### src/rtl/div_pkg.sv
// Shared types and constants for the sequential divider controller.
package div_pkg;
  typedef enum logic [1:0] {IDLE, SETTLE, DONE} state_t;

  localparam int          DEFAULT_SETTLE_CYCLES = 4;
  localparam logic [31:0] DBZ_QUOTIENT          = 32'hFFFFFFFF;
endpackage

### src/rtl/div_seq_ctrl_if.sv
// Bundle between the divider controller and its parent; the parent owns the
// request inputs and routes op_a/op_b to the divider, div_result back in.
interface div_seq_ctrl_if;
  logic        start;
  logic [31:0] dividend;
  logic [31:0] divisor;
  logic [31:0] op_a;
  logic [31:0] op_b;
  logic [63:0] div_result;
  logic        busy;
  logic        done;
  logic [31:0] hi_out;
  logic [31:0] lo_out;
  logic        div_by_zero;

  modport master (
    output start, dividend, divisor, div_result,
    input  op_a, op_b, busy, done, hi_out, lo_out, div_by_zero
  );

  modport slave (
    input  start, dividend, divisor, div_result,
    output op_a, op_b, busy, done, hi_out, lo_out, div_by_zero
  );
endinterface

### src/rtl/div_seq_ctrl.sv
// Holds operands steady on a combinational divider for SETTLE_CYCLES, then
// captures remainder/quotient into HI/LO; divide-by-zero bypasses the divider.
module div_seq_ctrl
  import div_pkg::*;
#(
  parameter int SETTLE_CYCLES = DEFAULT_SETTLE_CYCLES
) (
  input  logic           clk,
  input  logic           rst_n,
  div_seq_ctrl_if.slave  bus
);

  localparam logic [3:0] CNT_LOAD = 4'(SETTLE_CYCLES - 1);

  state_t      state;
  logic [3:0]  cnt;
  logic [31:0] op_a_q;
  logic [31:0] op_b_q;
  logic [31:0] hi_q;
  logic [31:0] lo_q;
  logic        dbz_q;
  logic        busy_q;
  logic        done_q;

  always_ff @(posedge clk or negedge rst_n) begin
    if (!rst_n) begin
      state  <= IDLE;
      cnt    <= 4'd0;
      op_a_q <= 32'd0;
      op_b_q <= 32'd0;
      hi_q   <= 32'd0;
      lo_q   <= 32'd0;
      dbz_q  <= 1'b0;
      busy_q <= 1'b0;
      done_q <= 1'b0;
    end else begin
      case (state)
        IDLE, DONE: begin
          if (bus.start && (bus.divisor != 32'd0)) begin
            op_a_q <= bus.dividend;
            op_b_q <= bus.divisor;
            cnt    <= CNT_LOAD;
            dbz_q  <= 1'b0;
            state  <= SETTLE;
            busy_q <= 1'b1;
            done_q <= 1'b0;
          end else if (bus.start) begin
            // Zero divisor never touches the divider; operands keep their old values.
            hi_q   <= bus.dividend;
            lo_q   <= DBZ_QUOTIENT;
            dbz_q  <= 1'b1;
            state  <= DONE;
            busy_q <= 1'b0;
            done_q <= 1'b1;
          end else begin
            state  <= IDLE;
            busy_q <= 1'b0;
            done_q <= 1'b0;
          end
        end
        SETTLE: begin
          if (cnt != 4'd0) begin
            cnt <= cnt - 4'd1;
          end else begin
            hi_q   <= bus.div_result[63:32];
            lo_q   <= bus.div_result[31:0];
            state  <= DONE;
            busy_q <= 1'b0;
            done_q <= 1'b1;
          end
        end
        default: begin
          state  <= IDLE;
          busy_q <= 1'b0;
          done_q <= 1'b0;
        end
      endcase
    end
  end

  assign bus.op_a        = op_a_q;
  assign bus.op_b        = op_b_q;
  assign bus.hi_out      = hi_q;
  assign bus.lo_out      = lo_q;
  assign bus.div_by_zero = dbz_q;
  assign bus.busy        = busy_q;
  assign bus.done        = done_q;

endmodule

### src/flat_wrapper.sv
// flat-port wrapper written by rule: the top's interface ports become plain ports
module div_seq_ctrl_flat import div_pkg::*;
#(
  parameter int SETTLE_CYCLES = DEFAULT_SETTLE_CYCLES
)
  (clk, rst_n, bus_start, bus_dividend, bus_divisor, bus_div_result, bus_op_a, bus_op_b, bus_busy, bus_done, bus_hi_out, bus_lo_out, bus_div_by_zero);
  div_seq_ctrl_if bus_i ();
  input  logic clk;
  input  logic rst_n;
  input wire logic [$bits(bus_i.start)-1:0] bus_start;
  input wire logic [$bits(bus_i.dividend)-1:0] bus_dividend;
  input wire logic [$bits(bus_i.divisor)-1:0] bus_divisor;
  input wire logic [$bits(bus_i.div_result)-1:0] bus_div_result;
  output wire logic [$bits(bus_i.op_a)-1:0] bus_op_a;
  output wire logic [$bits(bus_i.op_b)-1:0] bus_op_b;
  output wire logic [$bits(bus_i.busy)-1:0] bus_busy;
  output wire logic [$bits(bus_i.done)-1:0] bus_done;
  output wire logic [$bits(bus_i.hi_out)-1:0] bus_hi_out;
  output wire logic [$bits(bus_i.lo_out)-1:0] bus_lo_out;
  output wire logic [$bits(bus_i.div_by_zero)-1:0] bus_div_by_zero;
  assign bus_i.start = bus_start;
  assign bus_i.dividend = bus_dividend;
  assign bus_i.divisor = bus_divisor;
  assign bus_i.div_result = bus_div_result;
  assign bus_op_a = bus_i.op_a;
  assign bus_op_b = bus_i.op_b;
  assign bus_busy = bus_i.busy;
  assign bus_done = bus_i.done;
  assign bus_hi_out = bus_i.hi_out;
  assign bus_lo_out = bus_i.lo_out;
  assign bus_div_by_zero = bus_i.div_by_zero;
  div_seq_ctrl #(.SETTLE_CYCLES(SETTLE_CYCLES)) u_core (.clk(clk), .rst_n(rst_n), .bus(bus_i));
endmodule
### config.mk
export PLATFORM = asap7
export DESIGN_NAME = div_seq_ctrl_flat
export DESIGN_NICKNAME = d
export VERILOG_FILES = /design/src/rtl/div_pkg.sv /design/src/rtl/div_seq_ctrl_if.sv /design/src/rtl/div_seq_ctrl.sv /design/src/flat_wrapper.sv
export SDC_FILE = /design/constraint.sdc
export NUM_CORES = 1
export LEC_CHECK = 0
export ABC_AREA = 1
export BUFFER_PORTS_ARGS = -buffer_cell BUFx2_ASAP7_75t_R
export CAP_MARGIN = 20
export CORE_MARGIN = 0.75
export CORE_UTILIZATION = 40
export CORNER = BC
export DETAILED_ROUTE_END_ITERATION = 10
export GPL_TIMING_DRIVEN = 0
export PLACE_DENSITY = 0.77
export SLEW_MARGIN = 20
export SYNTH_ARGS = -nofsm -noshare
export SYNTH_HDL_FRONTEND = slang
export SYNTH_SLANG_ARGS = --single-unit
export TNS_END_PERCENT = 10
### constraint.sdc
# times in ps, capacitances in fF
create_clock -name clk -period 470 [get_ports clk]
set_clock_uncertainty 15 [all_clocks]
set_input_delay 70.5 -clock clk [delete_from_list [all_inputs] [get_ports clk]]
set_output_delay 70.5 -clock clk [all_outputs]
set_load 2 [all_outputs]
==> qor.yml, run 1 <==
syn_area_per_cell_sq_um: 0.134
hp-start: "bus_divisor[17]"
fmax_mhz: 3510
synth_area_sq_um: 106
clock_latency_ps: 62
final_area_sq_um: 141
cp-start-kind: "register"
multi_input_area_sq_um: 44.6
max-slew-margin-rel_pct: 66.7
synthSimpleGateAreaFrac_pct: 25.1
n_antenna_cell: 0
layout-drive-gt1-share_pct: 36.9
cts_buffers: 17
leakage_uw: 0.0751
postCtsResizedCells: 0
die_area_sq_um: 316
drtAntennaViolNets: 0
cp.required_ps: 385
grt_pass1_wl_um: 4060
syn_to_final_growth_pct: 33.3
start_util_pct: 40.2
powerDensity_mw_per_mm2: 19500
synth.top_cell.area_share_pct: 48.4
critPathMaxFanout: 10
clock-root-buffer: "BUFx4"
timing.final.crit_period_ps: 285
drtIter0Drc: 149
vdd_drop_max_mv: 6.12
grt_start_max_net_pins: 61
synthAdderAreaFrac_pct: 0
synth.distinct_cells: 22
place_area_sq_um: 135
grt_use_total_pct: 10.0
place.gp.congestion: 0.541
fin_setup_tns_ps: 0
h-tree-depth: 4
portBuffers: 261
via_per_inst: 6.09
synth_compound_area_share_pct: 17.0
path_class: "reg -> out"
rows: 60
synth.area.top_cells: "DFFASRHQNx1 48%, NAND2x1 17%, OAI21x1 7.2%"
drc_errors: 0
coreArea_sq_um: 263
vias: 8168
cts.clk_slew.worst_paths_ps: 15
dp_hpwl_um: 1970
wirelength_um: 2550
syn_inst: 791
synth_most_common_cell: "NAND2x1"
outcome: "completed"
synth_comb_area_leader: "simple AND/OR/NAND/NOR gates"
finalHoldViolCount: 0
finalSetupViolCount: 0
ys_top_cells_by_count: "205 x NAND2x1, 138 x INVx1, 135 x DFFASRHQNx1"
setup.worst_path.start: "u_core.state[0]"
cts_sinks: 135
cts_setup_buffers: 0
grt_overflow_total: 0
synth-xor-area-share_pct: 0
whs_ps: 6.74
critPathCaptureType: "primary output"
tritoncts: "done"
wire_per_inst_um: 1.90
holdBufCountCts: 1
synth_top_area_cell: "DFFASRHQNx1"
rsz0062_at_grt: "false"
dr.pass1.iters: 4
drv_cap: 0
dieHeight_um: 17.8
register_area_sq_um: 51.2
yosys_warnings: 1
synth_flop_cell: "DFFASRHQNx1"
r2r_start: "u_core.state[1]"
clockBufferDepth: 2
hold_class: "in -> reg"
final_max_slew_viol_count: 0
grt_pass1_vias: 8002
async_flop_share_pct: 100
die_width_um: 17.8
yosys_register_bits: 135
nFillCells: 1472
worst_pin_slew_ps: 106
post-route-period-util_pct: 60.6
arrival_ps: 199
ios: 262
ys_seq_area_share_pct: 48.4
final_nets: 1339
[power by group]
| part | switching (uW) | leakage (uW) | total, uW | internal [uW] |
|---|---|---|---|---|
| logic | 777 | 0.0544 | 1410 | 637 |
| registers | 116 | 0.0161 | 878 | 761 |
| clock network | 211 | 0.00457 | 452 | 241 |
[final timing paths]
check,to,slack (ps),cells past startpoint
min in group asynchronous,u_core.bus.hi_out[24],11,2
hold / removal,u_core.bus.op_b[17],7,2
hold reg to reg,u_core.cnt[3],25,1
max in group asynchronous,u_core.state[1],354,3
setup / recovery,bus_busy,185,3
setup reg to reg,u_core.bus.hi_out[24],234,8
[logic make-up (layout without fill, tap and decap cells)]
logic type      Yosys count  after routing
compound gates          170            170
flops                   135            135
simple gates            299            299
buf+inv                 186            482
other cells               1            135
[cells in the final DEF (no fill, tap or decap), types with 3 or more instances in the layout]
master and n:
AND3x1 34, AO21x1 32, AOI21x1 3, BUFx10 16
BUFx2 294, BUFx3 5, BUFx4f 7, CKINVDCx5p33 5
DFFASRHQNx1 135, INVx1 138, INVx5 5, NAND2x1 205
NOR2x1 22, OA21x2 69, OAI21x1 65, OR2x2 32
TIEHIx1 135
[per-stage QoR]
stage / utilization, % / instances / total power, uW / worst slack [ps]
final: 53.6 / 1341 / 2740 / 185
after global routing: 53.6 / 1341 / 2850 / 178
after CTS: 53.6 / 1341 / 2760 / 184
after detailed placement: 51.2 / 1308 / 2310 / 207
after global placement: 51.0 / 1306 / 2300 / 204
after floorplan: - / 925 / 1920 / 239
[registers in the layout (all words and copies together) (netlist names)]
register and flops:
u_core.state 2, u_core.bus.div_by_zero 1, u_core.bus.op_a 32, u_core.bus.hi_out 32, u_core.bus.op_b 32, u_core.cnt 4, u_core.bus.lo_out 32
[final cells by class]
type                    instances  area share [%]
multi-input cells             469            31.6
tie cells                     135            4.19
flip-flops and latches        135            36.3
plain buffers                  47            2.80
clock buffers                  19            2.64
well taps                     120            2.48
inverters                     139            4.32
repair buffers                264            14.0
clock inverters                13            1.67
[layer usage]
layer,vias up,wire [um],track usage [%]
M1,3102,-,-
M2,4373,949,22.5
M3,531,1220,19.9
M4,162,246,3.41
M5,0,132,3.53
M6,0,0,0
M7,-,0,0
[critical path: stages, from the launching register on]
cell and delay, ps:
DFFASRHQNx1 52, INVx1 31, BUFx2 31, BUFx2 20
(Power assumes the default switching activity.)
==> run 2: changes to the inputs <==
Clock period 470 ps to 300 ps, I/O delays scaled along.
==> run 2 against run 1 <==
Highest routed layer unchanged; critical path depth is the same; combinational power grew 62%; sequential share of layout area shrank 3.0 points; utilization grew 4.9 points; final cell count grew 13%; count of clock-buffer cells in the layout is the same; non-clock buffer count grew 176; first-iteration DRC count grew 4.7%; largest power group unchanged; clock power grew 56%; global-route usage grew 0.78 points; cell area grew 9.1%; sequential cell count is the same; largest cell class unchanged.
==> qor.yml, run 2 (same netlist as run 1, synthesis figures left out) <==
drv_cap: 0  # unchanged
final_area_sq_um: 154  # was 141 sq um
die_area_sq_um: 316  # unchanged
drtAntennaViolNets: 0  # unchanged
clock-root-buffer: "BUFx4"  # unchanged
clockBufferDepth: 2  # unchanged
fin_setup_tns_ps: 0  # unchanged
critPathMaxFanout: 10  # unchanged
outcome: "completed"  # unchanged
powerDensity_mw_per_mm2: 28400  # was 19,500 mW/mm^2
final_max_slew_viol_count: 0  # unchanged
multi_input_area_sq_um: 44.6  # unchanged
rows: 60  # unchanged
nFillCells: 1373  # was 1,472
wl_m3_um: 1410  # was 1220 um
vias: 9108  # was 8,168
cp-start-kind: "register"  # unchanged
place.gp.congestion: 0.541  # unchanged
cts.clk_slew.worst_paths_ps: 13  # was 15 ps
timing.final.crit_period_ps: 260
path_class: "reg -> out"  # unchanged
via_per_inst: 6.00  # was 6.09
grt_start_max_net_pins: 61  # unchanged
drc_errors: 0  # unchanged
die_width_um: 17.8  # unchanged
fmax_mhz: 3850
syn_to_final_growth_pct: 45.4  # was 33.3%
pre_cts_ws_ps: 62.2  # was 207 ps
final_nets: 1515  # was 1,339
critPathCaptureType: "primary output"  # unchanged
dieHeight_um: 17.8  # unchanged
layout-drive-gt1-share_pct: 44.8  # was 36.9%
cts_setup_buffers: 0  # unchanged
cp.required_ps: 240  # was 385 ps
cts_sinks: 135  # unchanged
grt_overflow_total: 0  # unchanged
regToRegSetupSlack_ps: 63  # was 234 ps
wl_m2_um: 1010  # was 949 um
post-route-period-util_pct: 86.6
rsz0062_at_grt: "false"  # unchanged
place_area_sq_um: 135  # unchanged
portBuffers: 261  # unchanged
drtIter0Drc: 156  # was 149
grt_pass1_vias: 8898  # was 8,002
start_util_pct: 40.2  # unchanged
grt_pass1_wl_um: 4400  # was 4060 um
wire_per_inst_um: 1.84  # was 1.90 um
ios: 262  # unchanged
cts_buffers: 17  # unchanged
whs_ps: 1.31  # was 6.74 ps
arrival_ps: 200  # was 199 ps
coreArea_sq_um: 263  # unchanged
tritoncts: "done"  # unchanged
dr.pass1.iters: 4  # unchanged
vdd_drop_max_mv: 9.92  # was 6.12 mV
hold_class: "in -> reg"  # unchanged
worst_pin_slew_ps: 114  # was 106 ps
max-slew-margin-rel_pct: 64.5  # was 66.7%
dr_wl_m4_um: 253  # was 246 um
register_area_sq_um: 51.2  # unchanged
setup_ws_ps: 40.1  # was 185 ps
dp_hpwl_um: 1970  # unchanged
leakage_uw: 0.0828  # was 0.0751 uW
layout_common_cells: "470 x BUFx2, 205 x NAND2x1, 138 x INVx1, 135 x DFFASRHQNx1, 135 x TIEHIx1"  # was 294 x BUFx2, 205 x NAND2x1, 138 x INVx1, 135 x DFFASRHQNx1, 135 x TIEHIx1
finalSetupViolCount: 0  # unchanged
wirelength_um: 2790  # was 2550 um
grt_use_total_pct: 10.8  # was 10.0%
h-tree-depth: 4  # unchanged
finalHoldViolCount: 0  # unchanged
clock_latency_ps: 62  # about the same
n_antenna_cell: 0  # unchanged
final_common_cell: "BUFx2"  # unchanged
-- run 2: changes by cell type in the layout (fill, tap and decap cells not counted) --
cell   delta
BUFx2   +176
-- run 2: worst max-delay path, cell delays in order, from the launching register on --
cell and delay [ps]:
DFFASRHQNx1 51, INVx1 31, BUFx2 31, BUFx2 21
-- run 2: final timing paths --
path,startpoint,to,cells past startpoint
max,u_core.state[0],bus_busy,3
min,bus_div_result[47],u_core.bus.hi_out[15],5
max reg2reg,u_core.state[1],u_core.bus.hi_out[24],8
min reg2reg,u_core.cnt[3],u_core.cnt[3],1
max in group asynchronous,rst_n,u_core.bus.lo_out[28],4
min in group asynchronous,rst_n,u_core.bus.hi_out[28],4
-- run 2: layer usage --
| metal | part of all wire, % | track usage (%) | up-vias |
|---|---|---|---|
| M1 | - | - | 3454 |
| M2 | 36 | 23.9 | 4868 |
| M3 | 51 | 22.5 | 625 |
| M4 | 9.1 | 3.06 | 161 |
| M5 | 4.2 | 3.30 | 0 |
| M6 | 0 | 0 | 0 |
| M7 | 0 | 0 | - |
-- run 2: final cells by class --
| type | count | share of cell area (%) |
|---|---|---|
| sequential | 135 | 33.3 |
| tap | 120 | 2.27 |
| timing repair buffer | 440 | 21.2 |
| multi-input combinational | 469 | 29.0 |
| clock inverter | 13 | 1.54 |
| clock buffer | 19 | 2.42 |
| inverter | 139 | 3.96 |
| buffer | 47 | 2.57 |
| tie | 135 | 3.84 |
-- run 2: power by group --
| group | internal (uW) | switching [uW] | leakage (uW) |
|---|---|---|---|
| registers | 1190 | 184 | 0.0161 |
| clock network | 377 | 329 | 0.00457 |
| logic | 1040 | 1250 | 0.0621 |
-- run 2: through the flow --
step / utilization (%) / std cells / total power, uW
final: 58.4 / 1517 / 4370
after global routing: 58.4 / 1517 / 4530
after CTS: 58.2 / 1509 / 4380
after detailed placement: 51.2 / 1308 / 3620
after global placement: 51.0 / 1306 / 3600
after floorplan: - / 925 / 3010
-- run 2: timing repair --
action / CTS / global route
resized for setup: 0 / 0
endpoints found under the hold margin: 148 / 8
hold buffers: 169 / 8
endpoints found under the setup margin: 0 / 0
==> run 3: changes to the inputs <==
Settings changed: ABC_AREA 1 to default, BUFFER_PORTS_ARGS -buffer_cell BUFx2_ASAP7_75t_R to default, DONT_BUFFER_PORTS from default to 1, PLACE_DENSITY 0.77 to 0.68.
==> run 3 against run 2 <==
Hold slack worse by 0.35 ps; die area is 11% lower; largest cell class unchanged; sequential power shrank 11%; largest power group unchanged; wire length is 7.0% lower; synthesized cell count decreased by 19%; critical endpoint is now u_core.bus.hi_out[22]; via count fell by 11%; combinational power decreased by 20%; first-iteration DRC count rose by 19%; utilization is 1.4 points lower; critical path depth grew 4; setup slack better by 1.1 ps.
==> qor.yml, run 3 <==
r2r_start: "u_core.state[0]"  # was u_core.state[1]
coreArea_sq_um: 229  # was 263 sq um
h-tree-depth: 4  # unchanged
portBuffers: 0  # was 261
layout_common_cells: "359 x BUFx2, 135 x DFFASRHQNx1, 135 x TIEHIx1, 134 x INVx1, 130 x AND3x1"  # was 470 x BUFx2, 205 x NAND2x1, 138 x INVx1, 135 x DFFASRHQNx1, 135 x TIEHIx1
ys_seq_area_share_pct: 55.3  # was 48.4%
dp.cells: 884  # was 1,308
p_comb_share_pct: 48.6  # was 52.3%
synth_area_sq_um: 92.6  # was 106 sq um
synth.area.top_cells: "DFFASRHQNx1 55%, AND3x1 12%, AO21x1 9.8%"  # was DFFASRHQNx1 48%, NAND2x1 17%, OAI21x1 7.2%
cts_buffers: 17  # unchanged
grt_pass1_vias: 7264  # was 8,898
wire_per_inst_um: 2.08  # was 1.84 um
tritoncts: "done"  # unchanged
pwr-share-clk_pct: 18.6  # was 16.2%
p_int_uw: 2440  # was 2610 uW
finalSetupViolCount: 0  # unchanged
ios: 262  # unchanged
final_area_sq_um: 131  # was 154 sq um
final_common_cell: "BUFx2"  # unchanged
cp-start-kind: "register"  # unchanged
swShare_pct: 34.7  # was 40.3%
cp.required_ps: 330  # was 240 ps
wirelength_um: 2590  # was 2790 um
clockBufferDepth: 2  # unchanged
critPathCaptureType: "register"  # was primary output
grt_start_max_net_pins: 133  # was 61
via_per_inst: 6.48  # was 6.00
path_class: "reg -> reg"  # was reg -> out
clock-root-buffer: "BUFx4"  # unchanged
cts.clk_slew.worst_paths_ps: 11  # was 13 ps
setup.worst_path.start: "u_core.state[0]"  # unchanged
grt_overflow_total: 0  # unchanged
synth_top_area_cell: "DFFASRHQNx1"  # unchanged
drc_errors: 0  # unchanged
arrival_ps: 289  # was 200 ps
holdBufCountCts: 185  # was 169
n_antenna_cell: 0  # unchanged
regToRegSetupSlack_ps: 41  # was 63 ps
final_nets: 1252  # was 1,515
grt_use_total_pct: 10.6  # was 10.8%
die_area_sq_um: 279  # was 316 sq um
synth_most_common_cell: "DFFASRHQNx1"  # was NAND2x1
ys_top_cells_by_count: "135 x DFFASRHQNx1, 134 x INVx1, 130 x AND3x1"  # was 205 x NAND2x1, 138 x INVx1, 135 x DFFASRHQNx1
crit_end: "u_core.bus.hi_out[22]"  # was bus_busy
syn_area_per_cell_sq_um: 0.145  # was 0.134 sq um
vdd_drop_max_mv: 6.96  # was 9.92 mV
synth.distinct_cells: 23  # was 22
timing.final.crit_period_ps: 259  # was 260 ps
drv_cap: 0  # unchanged
grt_pass1_wl_um: 3740  # was 4400 um
dp_hpwl_um: 1670  # was 1970 um
syn_to_final_growth_pct: 41.3  # was 45.4%
layout.cells.non_filler: 1244  # was 1,517
synth.top_cell.area_share_pct: 55.3  # was 48.4%
clock_latency_ps: 62  # about the same
p_seq_share_pct: 32.9  # was 31.5%
fin_setup_tns_ps: 0  # unchanged
r2r-end: "u_core.bus.hi_out[22]"  # was u_core.bus.hi_out[24]
yosys_warnings: 1  # unchanged
outcome: "completed"  # unchanged
rsz0062_at_grt: "false"  # unchanged
fmax_mhz: 3860  # was 3850 MHz
drtAntennaViolNets: 0  # unchanged
rows: 56  # was 60
syn_inst: 638  # was 791
reg2reg_depth: 7  # was 8
hold_class: "in -> reg"  # unchanged
place.gp.congestion: 0.577  # was 0.541
switching_power_uw: 1300  # was 1760 uW
max-slew-margin-rel_pct: 18.9  # was 64.5%
finalHoldViolCount: 0  # unchanged
place_area_sq_um: 102  # was 135 sq um
leakage_uw: 0.0644  # was 0.0828 uW
async_flop_share_pct: 100  # unchanged
powerDensity_mw_per_mm2: 28600  # was 28,400 mW/mm^2
layout-drive-gt1-share_pct: 42.0  # was 44.8%
start_util_pct: 40.4  # was 40.2%
cts_sinks: 135  # unchanged
dieHeight_um: 16.7  # was 17.8 um
critPathMaxFanout: 10  # unchanged
worst_pin_slew_ps: 259  # was 114 ps
cts_setup_buffers: 0  # unchanged
yosys_register_bits: 135  # unchanged
die_width_um: 16.7  # was 17.8 um
post-route-period-util_pct: 86.3  # was 86.6%
final_max_slew_viol_count: 0  # unchanged
vias: 8062  # was 9,108
synth_flop_cell: "DFFASRHQNx1"  # unchanged
dr.pass1.iters: 4  # unchanged
drtIter0Drc: 186  # was 156
[run 3: power groups by stage]
stage          registers, uW  clock network (uW)  logic (uW)
3_3_place_gp            1240                   0        1380
4_1_cts                 1230                 700        1660
5_1_grt                 1240                 721        1890
2_1_floorplan           1230                   0        1250
6_report                1230                 694        1820
3_5_place_dp            1240                   0        1390
[run 3: worst min path at each step]
stage	end	from	slack, ps	cells after the start
2_1_floorplan	u_core.bus.div_by_zero	rst_n	13	0
3_3_place_gp	u_core.bus.lo_out[25]	rst_n	21	0
3_5_place_dp	u_core.bus.hi_out[11]	rst_n	21	0
4_1_cts	u_core.bus.op_b[1]	bus_divisor[1]	-24	2
5_1_grt	u_core.bus.op_b[1]	bus_divisor[1]	-0.7	4
6_report	u_core.bus.op_b[1]	bus_divisor[1]	1	4
[run 3: metrics by stage]
step	hold WS, ps	power, uW	setup slack [ps]	util (%)
CTS	-24.0	3590	45.3	52.4
floorplan	13.1	2480	57.9	-
global route	-0.743	3860	34.7	57.0
finish	0.966	3740	41.2	57.0
global placement	21.1	2620	43.9	44.3
detailed placement	21.0	2630	42.9	44.3
[run 3: cells by family (layout without fill, tap and decap cells)]
| logic type | Yosys count | in the layout | synth area share, % |
|---|---|---|---|
| buffers and inverters | 183 | 543 | 11.5 |
| xor gates and xnor gates | 1 | 1 | 0.173 |
| AOI/OAI and AO/OA | 168 | 168 | 18.5 |
| DFF | 135 | 135 | 55.3 |
| other | 1 | 135 | 0.0472 |
| and+or+nand+nor | 150 | 150 | 14.5 |
[run 3: layout make-up]
cell class	count	area, sq um
Multi-Input combinational cell	319	30.8
Clock inverter	9	0.773
Sequential cell	135	51.2
Clock buffer	21	4.18
Tie cell	135	5.90
Inverter	134	5.86
Timing Repair Buffer	330	24.2
Fill cell	1144	98.6
Tap cell	112	3.27
Buffer	49	4.75
[run 3: worst max-delay path, stage by stage (launching register included)]
cell	delay (ps)
DFFASRHQNx1	48
INVx1	26
NAND2x1	34
OR3x1	25
BUFx2	26
BUFx2	28
AND3x1	22
AO21x2	13
[run 3: metal layers]
metal / vias to the layer above / wire [um] / global-route usage (%)
M7: - / 0 / 0
M6: 0 / 0 / 0
M5: 2 / 139 / 4.81
M4: 179 / 343 / 4.82
M3: 708 / 1310 / 21.7
M2: 4244 / 799 / 21.1
M1: 2929 / - / -
